File: config.mk
export PLATFORM = ihp-sg13g2
export DESIGN_NAME = muldiv_unit
export DESIGN_NICKNAME = d
export VERILOG_FILES = /design/src/rtl/muldiv_pkg.sv /design/src/rtl/muldiv_step.sv /design/src/rtl/muldiv_unit.sv
export SDC_FILE = /design/constraint.sdc
export NUM_CORES = 1
export LEC_CHECK = 0
export ABC_AREA = 1
export BUFFER_PORTS_ARGS = -buffer_cell sg13g2_buf_2
export CAP_MARGIN = 20
export CORE_ASPECT_RATIO = 0.9
export CORE_MARGIN = 20
export CORE_UTILIZATION = 47
export CTS_BUF_LIST = sg13g2_buf_16
export CTS_CLUSTER_SIZE = 7
export DETAILED_ROUTE_END_ITERATION = 8
export HOLD_SLACK_MARGIN = 0.03
export PLACE_DENSITY_LB_ADDON = 0.08
export SLEW_MARGIN = 10
export SYNTH_ARGS = -nofsm -noshare
export SYNTH_HDL_FRONTEND = slang
export SYNTH_SLANG_ARGS = --single-unit
File: constraint.sdc
create_clock -name clk -period 4.6 [get_ports clk]
set_input_delay 0.46 -clock clk [delete_from_list [all_inputs] [get_ports clk]]
set_output_delay 0.46 -clock clk [all_outputs]
set_load 0.02 [all_outputs]
File: src/rtl/muldiv_pkg.sv
// Shared encodings and constants for the iterative RV32M multiply/divide unit.
package muldiv_pkg;

  localparam int ITER_COUNT = 32;
  localparam logic [31:0] DIV0_QUOT = 32'hFFFF_FFFF;
  localparam logic [31:0] INT_MIN   = 32'h8000_0000;

  typedef enum logic [2:0] {
    OP_MUL    = 3'b000,
    OP_MULH   = 3'b001,
    OP_MULHSU = 3'b010,
    OP_MULHU  = 3'b011,
    OP_DIV    = 3'b100,
    OP_DIVU   = 3'b101,
    OP_REM    = 3'b110,
    OP_REMU   = 3'b111
  } op_e;

  typedef enum logic [1:0] {
    ST_IDLE = 2'd0,
    ST_CALC = 2'd1,
    ST_DONE = 2'd2
  } state_e;

  function automatic logic [31:0] neg_if(input logic [31:0] v, input logic n);
    return n ? (~v + 32'd1) : v;
  endfunction

endpackage

File: src/rtl/muldiv_step.sv
// One iteration of the shared datapath: signed add-shift-right (multiply)
// or restoring compare-subtract-shift-left (divide), chosen by is_div.
module muldiv_step #(
  parameter int XLEN = 32
) (
  input  logic            is_div,
  input  logic [XLEN:0]   hi_in,
  input  logic [XLEN-1:0] lo_in,
  input  logic [XLEN:0]   operand,
  output logic [XLEN:0]   hi_out,
  output logic [XLEN-1:0] lo_out
);

  logic [XLEN+1:0] addend;
  logic [XLEN+1:0] add_sum;
  logic [XLEN:0]   shifted;
  logic [XLEN+1:0] sub_diff;

  always_comb begin
    // Multiply: hi/lo form a 65-bit product register shifted right arithmetically.
    addend   = lo_in[0] ? {operand[XLEN], operand} : '0;
    add_sum  = {hi_in[XLEN], hi_in} + addend;
    // Divide: hi is the partial remainder, lo shifts dividend out and quotient in.
    shifted  = {hi_in[XLEN-1:0], lo_in[XLEN-1]};
    sub_diff = {1'b0, shifted} - {1'b0, operand};
    if (is_div) begin
      hi_out = sub_diff[XLEN+1] ? shifted : sub_diff[XLEN:0];
      lo_out = {lo_in[XLEN-2:0], ~sub_diff[XLEN+1]};
    end else begin
      hi_out = add_sum[XLEN+1:1];
      lo_out = {add_sum[0], lo_in[XLEN-1:1]};
    end
  end

endmodule

File: src/rtl/muldiv_unit.sv
// Iterative RV32M multiply/divide unit with writeback address tracking.
// Optional MULDIV_FAST_MUL_EN resolves multiplies in one cycle with a 33x33 product.
//
//   state   | meaning
//   --------+-----------------------------------------------
//   ST_IDLE | waiting for start; kill has priority
//   ST_CALC | 32 shift-add or restoring-divide iterations
//   ST_DONE | one-cycle done pulse, result and wb_en valid
module muldiv_unit
  import muldiv_pkg::*;
#(
  parameter int XLEN  = 32,
  parameter int CNT_W = 6
) (
  input  logic            clk,
  input  logic            reset,
  input  logic            start,
  input  logic [2:0]      op,
  input  logic [XLEN-1:0] rs1_val,
  input  logic [XLEN-1:0] rs2_val,
  input  logic [4:0]      rd_addr,
  input  logic            kill,
  output logic            busy,
  output logic            done,
  output logic [XLEN-1:0] result,
  output logic [4:0]      wb_addr,
  output logic            wb_en
);

  state_e          state_q, state_d;
  logic [CNT_W-1:0] cnt_q, cnt_d;
  logic [XLEN:0]   hi_q, hi_d;
  logic [XLEN-1:0] lo_q, lo_d;
  logic [XLEN:0]   opnd_q, opnd_d;
  logic [2:0]      op_q, op_d;
  logic [XLEN-1:0] corr_q, corr_d;
  logic            quot_neg_q, quot_neg_d;
  logic            rem_neg_q, rem_neg_d;
  logic [XLEN-1:0] result_q, result_d;
  logic [4:0]      wb_addr_q, wb_addr_d;
  logic            busy_q, busy_d;
  logic            done_q, done_d;
  logic            wb_en_q, wb_en_d;

  logic [XLEN:0]   step_hi;
  logic [XLEN-1:0] step_lo;

  muldiv_step #(.XLEN(XLEN)) u_step (
    .is_div  (op_q[2]),
    .hi_in   (hi_q),
    .lo_in   (lo_q),
    .operand (opnd_q),
    .hi_out  (step_hi),
    .lo_out  (step_lo)
  );

  logic            div_signed, a_signed, b_signed;
  logic [XLEN-1:0] a_mag, b_mag;
  logic            div_by_zero, div_ovf, fast_mul, special;
  logic [XLEN-1:0] fast_mul_res, special_res;

  always_comb begin
    div_signed  = op[2] && !op[0];
    a_signed    = (op != OP_MULHU);
    b_signed    = !op[1];
    a_mag       = neg_if(rs1_val, div_signed && rs1_val[XLEN-1]);
    b_mag       = neg_if(rs2_val, div_signed && rs2_val[XLEN-1]);
    div_by_zero = op[2] && (rs2_val == '0);
    div_ovf     = div_signed && (rs1_val == INT_MIN) && (rs2_val == '1);
  end

`ifdef MULDIV_FAST_MUL_EN
  logic [2*XLEN-1:0] fast_prod;
  assign fast_prod = (2*XLEN)'($signed({a_signed & rs1_val[XLEN-1], rs1_val}) *
                              $signed({b_signed & rs2_val[XLEN-1], rs2_val}));
  assign fast_mul     = !op[2];
  assign fast_mul_res = (op == OP_MUL) ? fast_prod[XLEN-1:0] : fast_prod[2*XLEN-1:XLEN];
`else
  assign fast_mul     = 1'b0;
  assign fast_mul_res = '0;
`endif

  always_comb begin
    special = div_by_zero || div_ovf || fast_mul;
    if (fast_mul)
      special_res = fast_mul_res;
    else if (div_by_zero)
      special_res = op[1] ? rs1_val : DIV0_QUOT;
    else
      special_res = op[1] ? '0 : INT_MIN;
  end

  // Final fix-up applied to the last iteration's output.
  logic [XLEN-1:0] prod_hi, calc_res;

  always_comb begin
    // Multiplier low word was taken unsigned; a negative signed rs2 owes -rs1<<32.
    prod_hi = step_hi[XLEN-1:0] - corr_q;
    if (!op_q[2])
      calc_res = (op_q == OP_MUL) ? step_lo : prod_hi;
    else if (op_q[1])
      calc_res = neg_if(step_hi[XLEN-1:0], rem_neg_q);
    else
      calc_res = neg_if(step_lo, quot_neg_q);
  end

  always_comb begin
    state_d    = state_q;
    cnt_d      = cnt_q;
    hi_d       = hi_q;
    lo_d       = lo_q;
    opnd_d     = opnd_q;
    op_d       = op_q;
    corr_d     = corr_q;
    quot_neg_d = quot_neg_q;
    rem_neg_d  = rem_neg_q;
    result_d   = result_q;
    wb_addr_d  = wb_addr_q;

    unique case (state_q)
      ST_IDLE: begin
        if (!kill && start) begin
          op_d      = op;
          wb_addr_d = rd_addr;
          if (special) begin
            result_d = special_res;
            state_d  = ST_DONE;
          end else begin
            state_d = ST_CALC;
            cnt_d   = CNT_W'(ITER_COUNT);
            hi_d    = '0;
            if (op[2]) begin
              lo_d   = a_mag;
              opnd_d = {1'b0, b_mag};
            end else begin
              lo_d   = rs2_val;
              opnd_d = {a_signed & rs1_val[XLEN-1], rs1_val};
            end
            corr_d     = (b_signed && rs2_val[XLEN-1]) ? rs1_val : '0;
            quot_neg_d = div_signed && (rs1_val[XLEN-1] ^ rs2_val[XLEN-1]);
            rem_neg_d  = div_signed && rs1_val[XLEN-1];
          end
        end
      end
      ST_CALC: begin
        if (kill) begin
          state_d = ST_IDLE;
          cnt_d   = '0;
        end else begin
          hi_d  = step_hi;
          lo_d  = step_lo;
          cnt_d = cnt_q - CNT_W'(1);
          if (cnt_q == CNT_W'(1)) begin
            state_d  = ST_DONE;
            result_d = calc_res;
          end
        end
      end
      ST_DONE: state_d = ST_IDLE;
      default: state_d = ST_IDLE;
    endcase

    busy_d  = (state_d != ST_IDLE);
    done_d  = (state_d == ST_DONE);
    wb_en_d = done_d && (wb_addr_d != 5'd0);
  end

  always_ff @(posedge clk or posedge reset) begin
    if (reset) begin
      state_q    <= ST_IDLE;
      cnt_q      <= '0;
      hi_q       <= '0;
      lo_q       <= '0;
      opnd_q     <= '0;
      op_q       <= '0;
      corr_q     <= '0;
      quot_neg_q <= 1'b0;
      rem_neg_q  <= 1'b0;
      result_q   <= '0;
      wb_addr_q  <= '0;
      busy_q     <= 1'b0;
      done_q     <= 1'b0;
      wb_en_q    <= 1'b0;
    end else begin
      state_q    <= state_d;
      cnt_q      <= cnt_d;
      hi_q       <= hi_d;
      lo_q       <= lo_d;
      opnd_q     <= opnd_d;
      op_q       <= op_d;
      corr_q     <= corr_d;
      quot_neg_q <= quot_neg_d;
      rem_neg_q  <= rem_neg_d;
      result_q   <= result_d;
      wb_addr_q  <= wb_addr_d;
      busy_q     <= busy_d;
      done_q     <= done_d;
      wb_en_q    <= wb_en_d;
    end
  end

  assign busy    = busy_q;
  assign done    = done_q;
  assign result  = result_q;
  assign wb_addr = wb_addr_q;
  assign wb_en   = wb_en_q;

endmodule

# --- Word level (Yosys, flattened, before mapping) ---
# Cells that the tools add are included.
word_totals:
  rom_bits: 0
  elab_cells: 107
  output_inout_bits: 40
  inputBits: 76
  mem_bits_rw: 0
  ff_bits: 183
  latch_bits: 0
  memories: 0
classes:
  n_bitwise: 8
  magnitude_cmp: 0
  n_eq_ne: 11
  n_shift: 0
  multipliers: 0
  mux: 41
  reduce_logical: 25
  div: 0
  add_sub_neg: 8
op_table:
  columns: ["operator", "count"]
  rows:
  - ["$mux 32", 20]
  - ["$mux 33", 6]
  - ["$add 32x1->32 const B", 4]
  - ["$not 32->32", 4]
  - ["$pmux 32 s2", 2]
  - ["$pmux 33 s2", 1]
  - ["$eq 32x32->1 const B", 2]
  - ["$add 34x34->34", 1]
  - ["$mux 34", 1]
  - ["$sub 33x33->34", 1]
  - ["$logic_not 32->1", 1]
  - ["$sub 32x32->32", 1]
  - ["$mux 6", 3]
  - ["$pmux 6 s2", 1]
  - ["$logic_and 1x1->1", 10]
  - ["$mux 5", 2]
  - ["$ne 2x2->1 const B", 5]
  - ["$mux 2", 4]
  - ["$eq 6x1->1 const B", 1]
  - ["$reduce_and 3->1", 2]
  - ["$sub 6x1->6 const B", 1]
  - ["$reduce_and 5->1", 1]
  - ["$reduce_bool 5->1", 1]
  - ["$pmux 2 s2", 1]
  - ["other kinds (13)", 17]

# --- Depth between registers and ports, before layout ---
logic_depth:
  depth_word: 11
  ltp_mapped: 75
  mapped_depth_nobuf: 75

# --- Hierarchy ---
# A second synthesis with hierarchy kept.
unflattened:
  cells_unflattened: 2795
  hier_area_um2: 33993.5
modules_own_cells:
  columns: ["mod", "seq_area_each_um2", "cells_per_inst", "area_each_um2", "n_inst"]
  rows:
  - ["muldiv_unit", 8916.0, 1968, 26815.8, 1]
  - ["muldiv_step", 0.0, 827, 7177.6, 1]

# --- Worst setup path after synthesis ---
# Ideal clock, no wire load.
synth_path:
  path_kind: "flip-flop to flip-flop"
  from: "register hi_q[1]"
  to: "register result_q[31] (netlist: result[31])"
  slack_ns: 0.042
  path_stages_with_launch: 65
  n_path_buf: 2
  setup_time_ns: 0.117
  t_arrival_ns: 4.441
  path_cell_list: "dfrbpq_1 > buf_16 > xnor2_1 > nor2b_2 > nor2b_2 > nand2_2 > nand3_1 > nand2_2 > nand2_2 > nand2_2 > nand3_1 > nand2_2 > nand3_1 > nand2_2 > nand3_1 > nand2_2 > nand2_2 > nand2_2 > (+29 left out) > nand2b_2 > nand2b_2 > nor2_2 > nand2_2 > inv_4 > nand3_1 > nor3_2 > nand3_1 > nand2_2 > inv_2 > nor2_2 > a21oi_2 > xnor2_1 > o21ai_1 > a21oi_2 > nand2_2 > nand2_2 > nand2_2"
synth_via:
  elab_chain_len: 11
  elab_cells_between_ends: 19
  classes_between: "add/sub: 5; mux: 11; bitwise: 3"
synth_rtl:
  columns: ["element", "line", "text"]
  rows:
  - ["start, declared", "muldiv_unit.sv:32", "logic [XLEN:0] hi_q, hi_d;"]
  - ["start signal, assigned", "muldiv_unit.sv:187", "hi_q <= hi_d;"]
  - ["$sub 33x33->34", "muldiv_step.sv:25", "sub_diff = {1'b0, shifted} - {1'b0, operand};"]
  - ["$mux 33 / $not 1->1 (equally long branches)", "muldiv_step.sv:27, muldiv_step.sv:28", null]
  - ["$mux 33 / $mux 32 (equally long branches)", "muldiv_step.sv:26", "if (is_div) begin"]
  - ["$not 32->32", "muldiv_pkg.sv:26", "return n ? (~v + 32'd1) : v;"]
  - ["$add 32x1->32", "muldiv_pkg.sv:26", null]
  - ["$mux 32", "muldiv_pkg.sv:26", null]
  - ["$mux 32", "muldiv_unit.sv:101", "else if (op_q[1])"]
  - ["$mux 32 *", "muldiv_unit.sv:99", "if (!op_q[2])"]
  - ["$mux 32 *", "muldiv_unit.sv:153", "if (cnt_q == CNT_W'(1)) begin"]
  - ["$mux 32 *", "muldiv_unit.sv:146", "if (kill) begin"]
  - ["$pmux 32 s2 *", "muldiv_unit.sv:120", "unique case (state_q)"]
  - ["end signal, assigned", "muldiv_unit.sv:194", "result_q <= result_d;"]
  - ["end, declared", "muldiv_unit.sv:39", "logic [XLEN-1:0] result_q, result_d;"]
# Every way passes the cells marked *; elsewhere a longest branch is shown, timed or not. The select of a mux whose other input is x is not followed.
# A chain may end at the register's enable or synchronous reset.

# --- Worst setup path after layout ---
layout_path:
  from: "register opnd_q[2]"
  to: "register result_q[8] (netlist: result[8])"
layout_via:
  elab_chain_len: 11
  elab_cells_between_ends: 20
  classes_between: "add/sub: 5; mux: 12; bitwise: 3"
layout_rtl:
  columns: ["element", "line", "text"]
  rows:
  - ["start, declared", "muldiv_unit.sv:34", "logic [XLEN:0] opnd_q, opnd_d;"]
  - ["start signal, assigned", "muldiv_unit.sv:189", "opnd_q <= opnd_d;"]
  - ["$mux 34 / $sub 33x33->34 (equally long branches)", "muldiv_step.sv:21, muldiv_step.sv:25", null]
  - ["$add 34x34->34, or another cell as far along", "muldiv_step.sv:22", "add_sum = {hi_in[XLEN], hi_in} + addend;"]
  - ["$mux 33 / $mux 32 (equally long branches)", "muldiv_step.sv:26", null]
  - ["$not 32->32", "muldiv_pkg.sv:26", null]
  - ["$add 32x1->32", "muldiv_pkg.sv:26", null]
  - ["$mux 32", "muldiv_pkg.sv:26", null]
  - ["$mux 32", "muldiv_unit.sv:101", null]
  - ["$mux 32 *", "muldiv_unit.sv:99", null]
  - ["$mux 32 *", "muldiv_unit.sv:153", null]
  - ["$mux 32 *", "muldiv_unit.sv:146", null]
  - ["$pmux 32 s2 *", "muldiv_unit.sv:120", null]
# Marks and branches as above.

==> flow_summary.json <==
{
  "post-route-period-util_pct": 116,
  "drt_iter0_drc": 1501,
  "pin_count": 116,
  "yosysMostFrequentCell": "o21ai_1",
  "synth_top_area_share_pct": 28.0,
  "ant_nets": 0,
  "p_int_mw": 7.77,
  "gr-total-overflow": 0,
  "switching_share_pct": 42.4,
  "track_usage_pct": 14.2,
  "cp.arrival_ns": 5.48,
  "hold_viol": 0,
  "fmax_mhz": 188,
  "fin_ws_ns": -0.717,
  "min_period_ns": 5.32,
  "drc": 0,
  "die-width_um": 314,
  "reg2reg_slack_ns": -0.72,
  "cts_max_level": 5,
  "num-nets-final": 3608,
  "ys_types": 40,
  "syn_to_final_growth_pct": 25.0,
  "hold_buffers": 0,
  "syn_nets": 2797,
  "failed_checks": "fanout limit, setup timing",
  "power_density_nw_per_um2": 339,
  "synthFlopType": "dfrbpq_1",
  "pwr-share-clk_pct": 16.3,
  "rows": 64,
  "synth_seq_area_share_pct": 28.0,
  "path_class": "reg2reg",
  "firstDrtPassIters": 5,
  "start_kind": "flop",
  "cts.clk_slew.worst_paths_ns": 0.02,
  "p_comb_share_pct": 59.8,
  "ys_seq_elements": 182,
  "critical_path.max_fanout": 7,
  "core_area_um2": 66200,
  "worstPathRequired_ns": 4.76,
  "vias_per_cell": 6.03,
  "dpl.hpwl_um": 77000,
  "slowest_stage": "dfrbpq_2",
  "gp_congestion": 0.535,
  "portBuffers": 115,
  "avgSynthCellArea_um2": 11.7,
  "yosysWarnings": 1,
  "p_total_mw": 13.5,
  "dieArea_um2": 90100,
  "rsz0062_at_grt": "yes",
  "vdd_drop_max_mv": 8.98,
  "n_tap_cell": 0,
  "cts.sinks": 182,
  "pwr-share-seq_pct": 23.9,
  "drv_fanout": 1,
  "syn_inst": 2721,
  "synth_area_leaders": "dfrbpq_1 28%, o21ai_1 11%, a21oi_1 8.3%",
  "maxCapViolations": 0,
  "cts_buffers": 49,
  "p_switching_mw": 5.71,
  "vias": 21300,
  "wl_per_cell_um": 28.1,
  "relSlewSlack_pct": 70.3,
  "grt_pass1_vias": 20800,
  "whs_ns": 0.299,
  "worst_pin_slew_ns": 0.745,
  "drv_slew": 0,
  "start_util_pct": 48.0,
  "diodes": 0,
  "antenna_found_initial": 0,
  "leakage_nw": 1860,
  "clockBufferDepth": 3,
  "clock_latency_ns": 0.30,
  "finalClockSkew_ns": 0.00594,
  "yosys.area.top_type": "dfrbpq_1",
  "yosys-top-cells-count": "389 x o21ai_1, 317 x nand2_1, 304 x nor2_1, 291 x inv_1, 290 x a21oi_1",
  "synth.cell_area_um2": 31800,
  "grt_pass1_wl_um": 147000,
  "wirelength_um": 99400,
  "worstSetupEndpointType": "flop",
  "crit_top_cell": "nand2_2",
  "setup_viol": 20,
  "critPathMaxStageDelay_ns": 0.19,
  "grt_max_degree": 17,
  "drive_gt1_share_pct": 15.5,
  "hp-class": "reg2reg",
  "cts_tree": "done",
  "die_height_um": 287,
  "cts_root_buffer": "buf_16",
  "status": "finished, violations left"
}
-- area by class of cell --
| type | count | area, µm² |
|---|---|---|
| Fill cell | 3836 | 26400 |
| Timing Repair Buffer | 934 | 7390 |
| Clock buffer | 49 | 2220 |
| Clock inverter | 10 | 54.4 |
| Inverter | 352 | 2260 |
| Sequential cell | 182 | 8930 |
| Multi-Input combinational cell | 2013 | 18900 |
-- logic make-up (layout without fill, tap and decap cells) --
logic type | after synthesis | count (layout) | synth area share, %
simple gates | 1145 | 1145 | 30.8
buf+inv | 526 | 1345 | 13.3
mux | 10 | 10 | 0.571
flops | 182 | 182 | 28.0
compound gates | 744 | 744 | 22.1
xor+xnor | 114 | 114 | 5.20
-- timing repair --
| action | in CTS | in global routing |
|---|---|---|
| setup buffers | 288 | 101 |
| setup endpoints to repair | 16 | 162 |
| pin swaps | 52 | 81 |
| resized for setup | 29 | 71 |
-- metrics by stage --
step                cell area [µm²]  setup TNS, ns  instances  setup slack [ns]  utilization [%]
floorplan                     31800              0       2721            0.0424                -
global route                  39700         -17.38       3540             -1.06             60.1
CTS                           39600          -4.08       3559            -0.271             59.8
global placement              35100          -1.51       3212            -0.250             53.0
detailed placement            35100          -5.69       3212            -0.356             53.0
finish                        39700          -8.20       3540            -0.717             60.1
-- power by group through the flow --
stage	sequential, mW	combinational [mW]	clock [mW]
after floorplan	3.20	4.43	0
after global placement	3.21	6.34	0
after detailed placement	3.22	6.41	0
after CTS	3.21	7.58	2.21
after global routing	3.26	8.79	2.29
final	3.22	8.06	2.20
-- registers in the layout, summed over array words and instances (netlist names), 3 cells and up --
| signal | count |
|---|---|
| cnt_q | 6 |
| opnd_q | 33 |
| wb_addr | 5 |
| result | 32 |
| hi_q | 33 |
| op_q | 3 |
| lo_q | 32 |
| corr_q | 32 |
-- final timing paths --
check / startpoint / end / cells past startpoint
worst max-delay path: opnd_q[2]$_DFFE_PP0P_ / result[8]$_DFFE_PP0P_ / 69
worst min-delay path: result[11]$_DFFE_PP0P_ / result[11]$_DFFE_PP0P_ / 2
worst max register to register: opnd_q[2]$_DFFE_PP0P_ / result[8]$_DFFE_PP0P_ / 69
worst min register to register: result[11]$_DFFE_PP0P_ / result[11]$_DFFE_PP0P_ / 2
max in group asynchronous: reset / lo_q[26]$_DFFE_PP0P_ / 6
min in group asynchronous: reset / result[3]$_DFFE_PP0P_ / 2
-- cells in the final DEF (no fill, tap or decap), types with 39 or more instances in the layout --
cell type and instances:
buf_2 153, nand3_1 159, a21oi_1 270, nand2_2 132, xnor2_1 95, nor2b_1 47, o21ai_1 389, nand2_1 298
buf_1 753, nor2_1 296, nor3_1 47, a21oi_2 41, inv_1 299, dfrbpq_1 176, nor2_2 39, nand2b_1 41
buf_16 49
-- worst max-delay path, delay by kind of cell, from the launching register on --
family,cells,cell delay [ns]
AND/OR/NAND/NOR,39,2.60
XOR/XNOR,1,0.10
buffers and inverters,24,1.87
flip-flops,1,0.19
AO/OA/AOI/OAI,5,0.39
-- per-layer routing --
| metal | wire, µm | GRT usage (%) |
|---|---|---|
| Metal3 | 47300 | 24.8 |
| Metal4 | 8010 | 1.24 |
| Metal5 | 128 | 0 |
| Metal2 | 43900 | 31.7 |
Power figures use the tool's default switching activity.
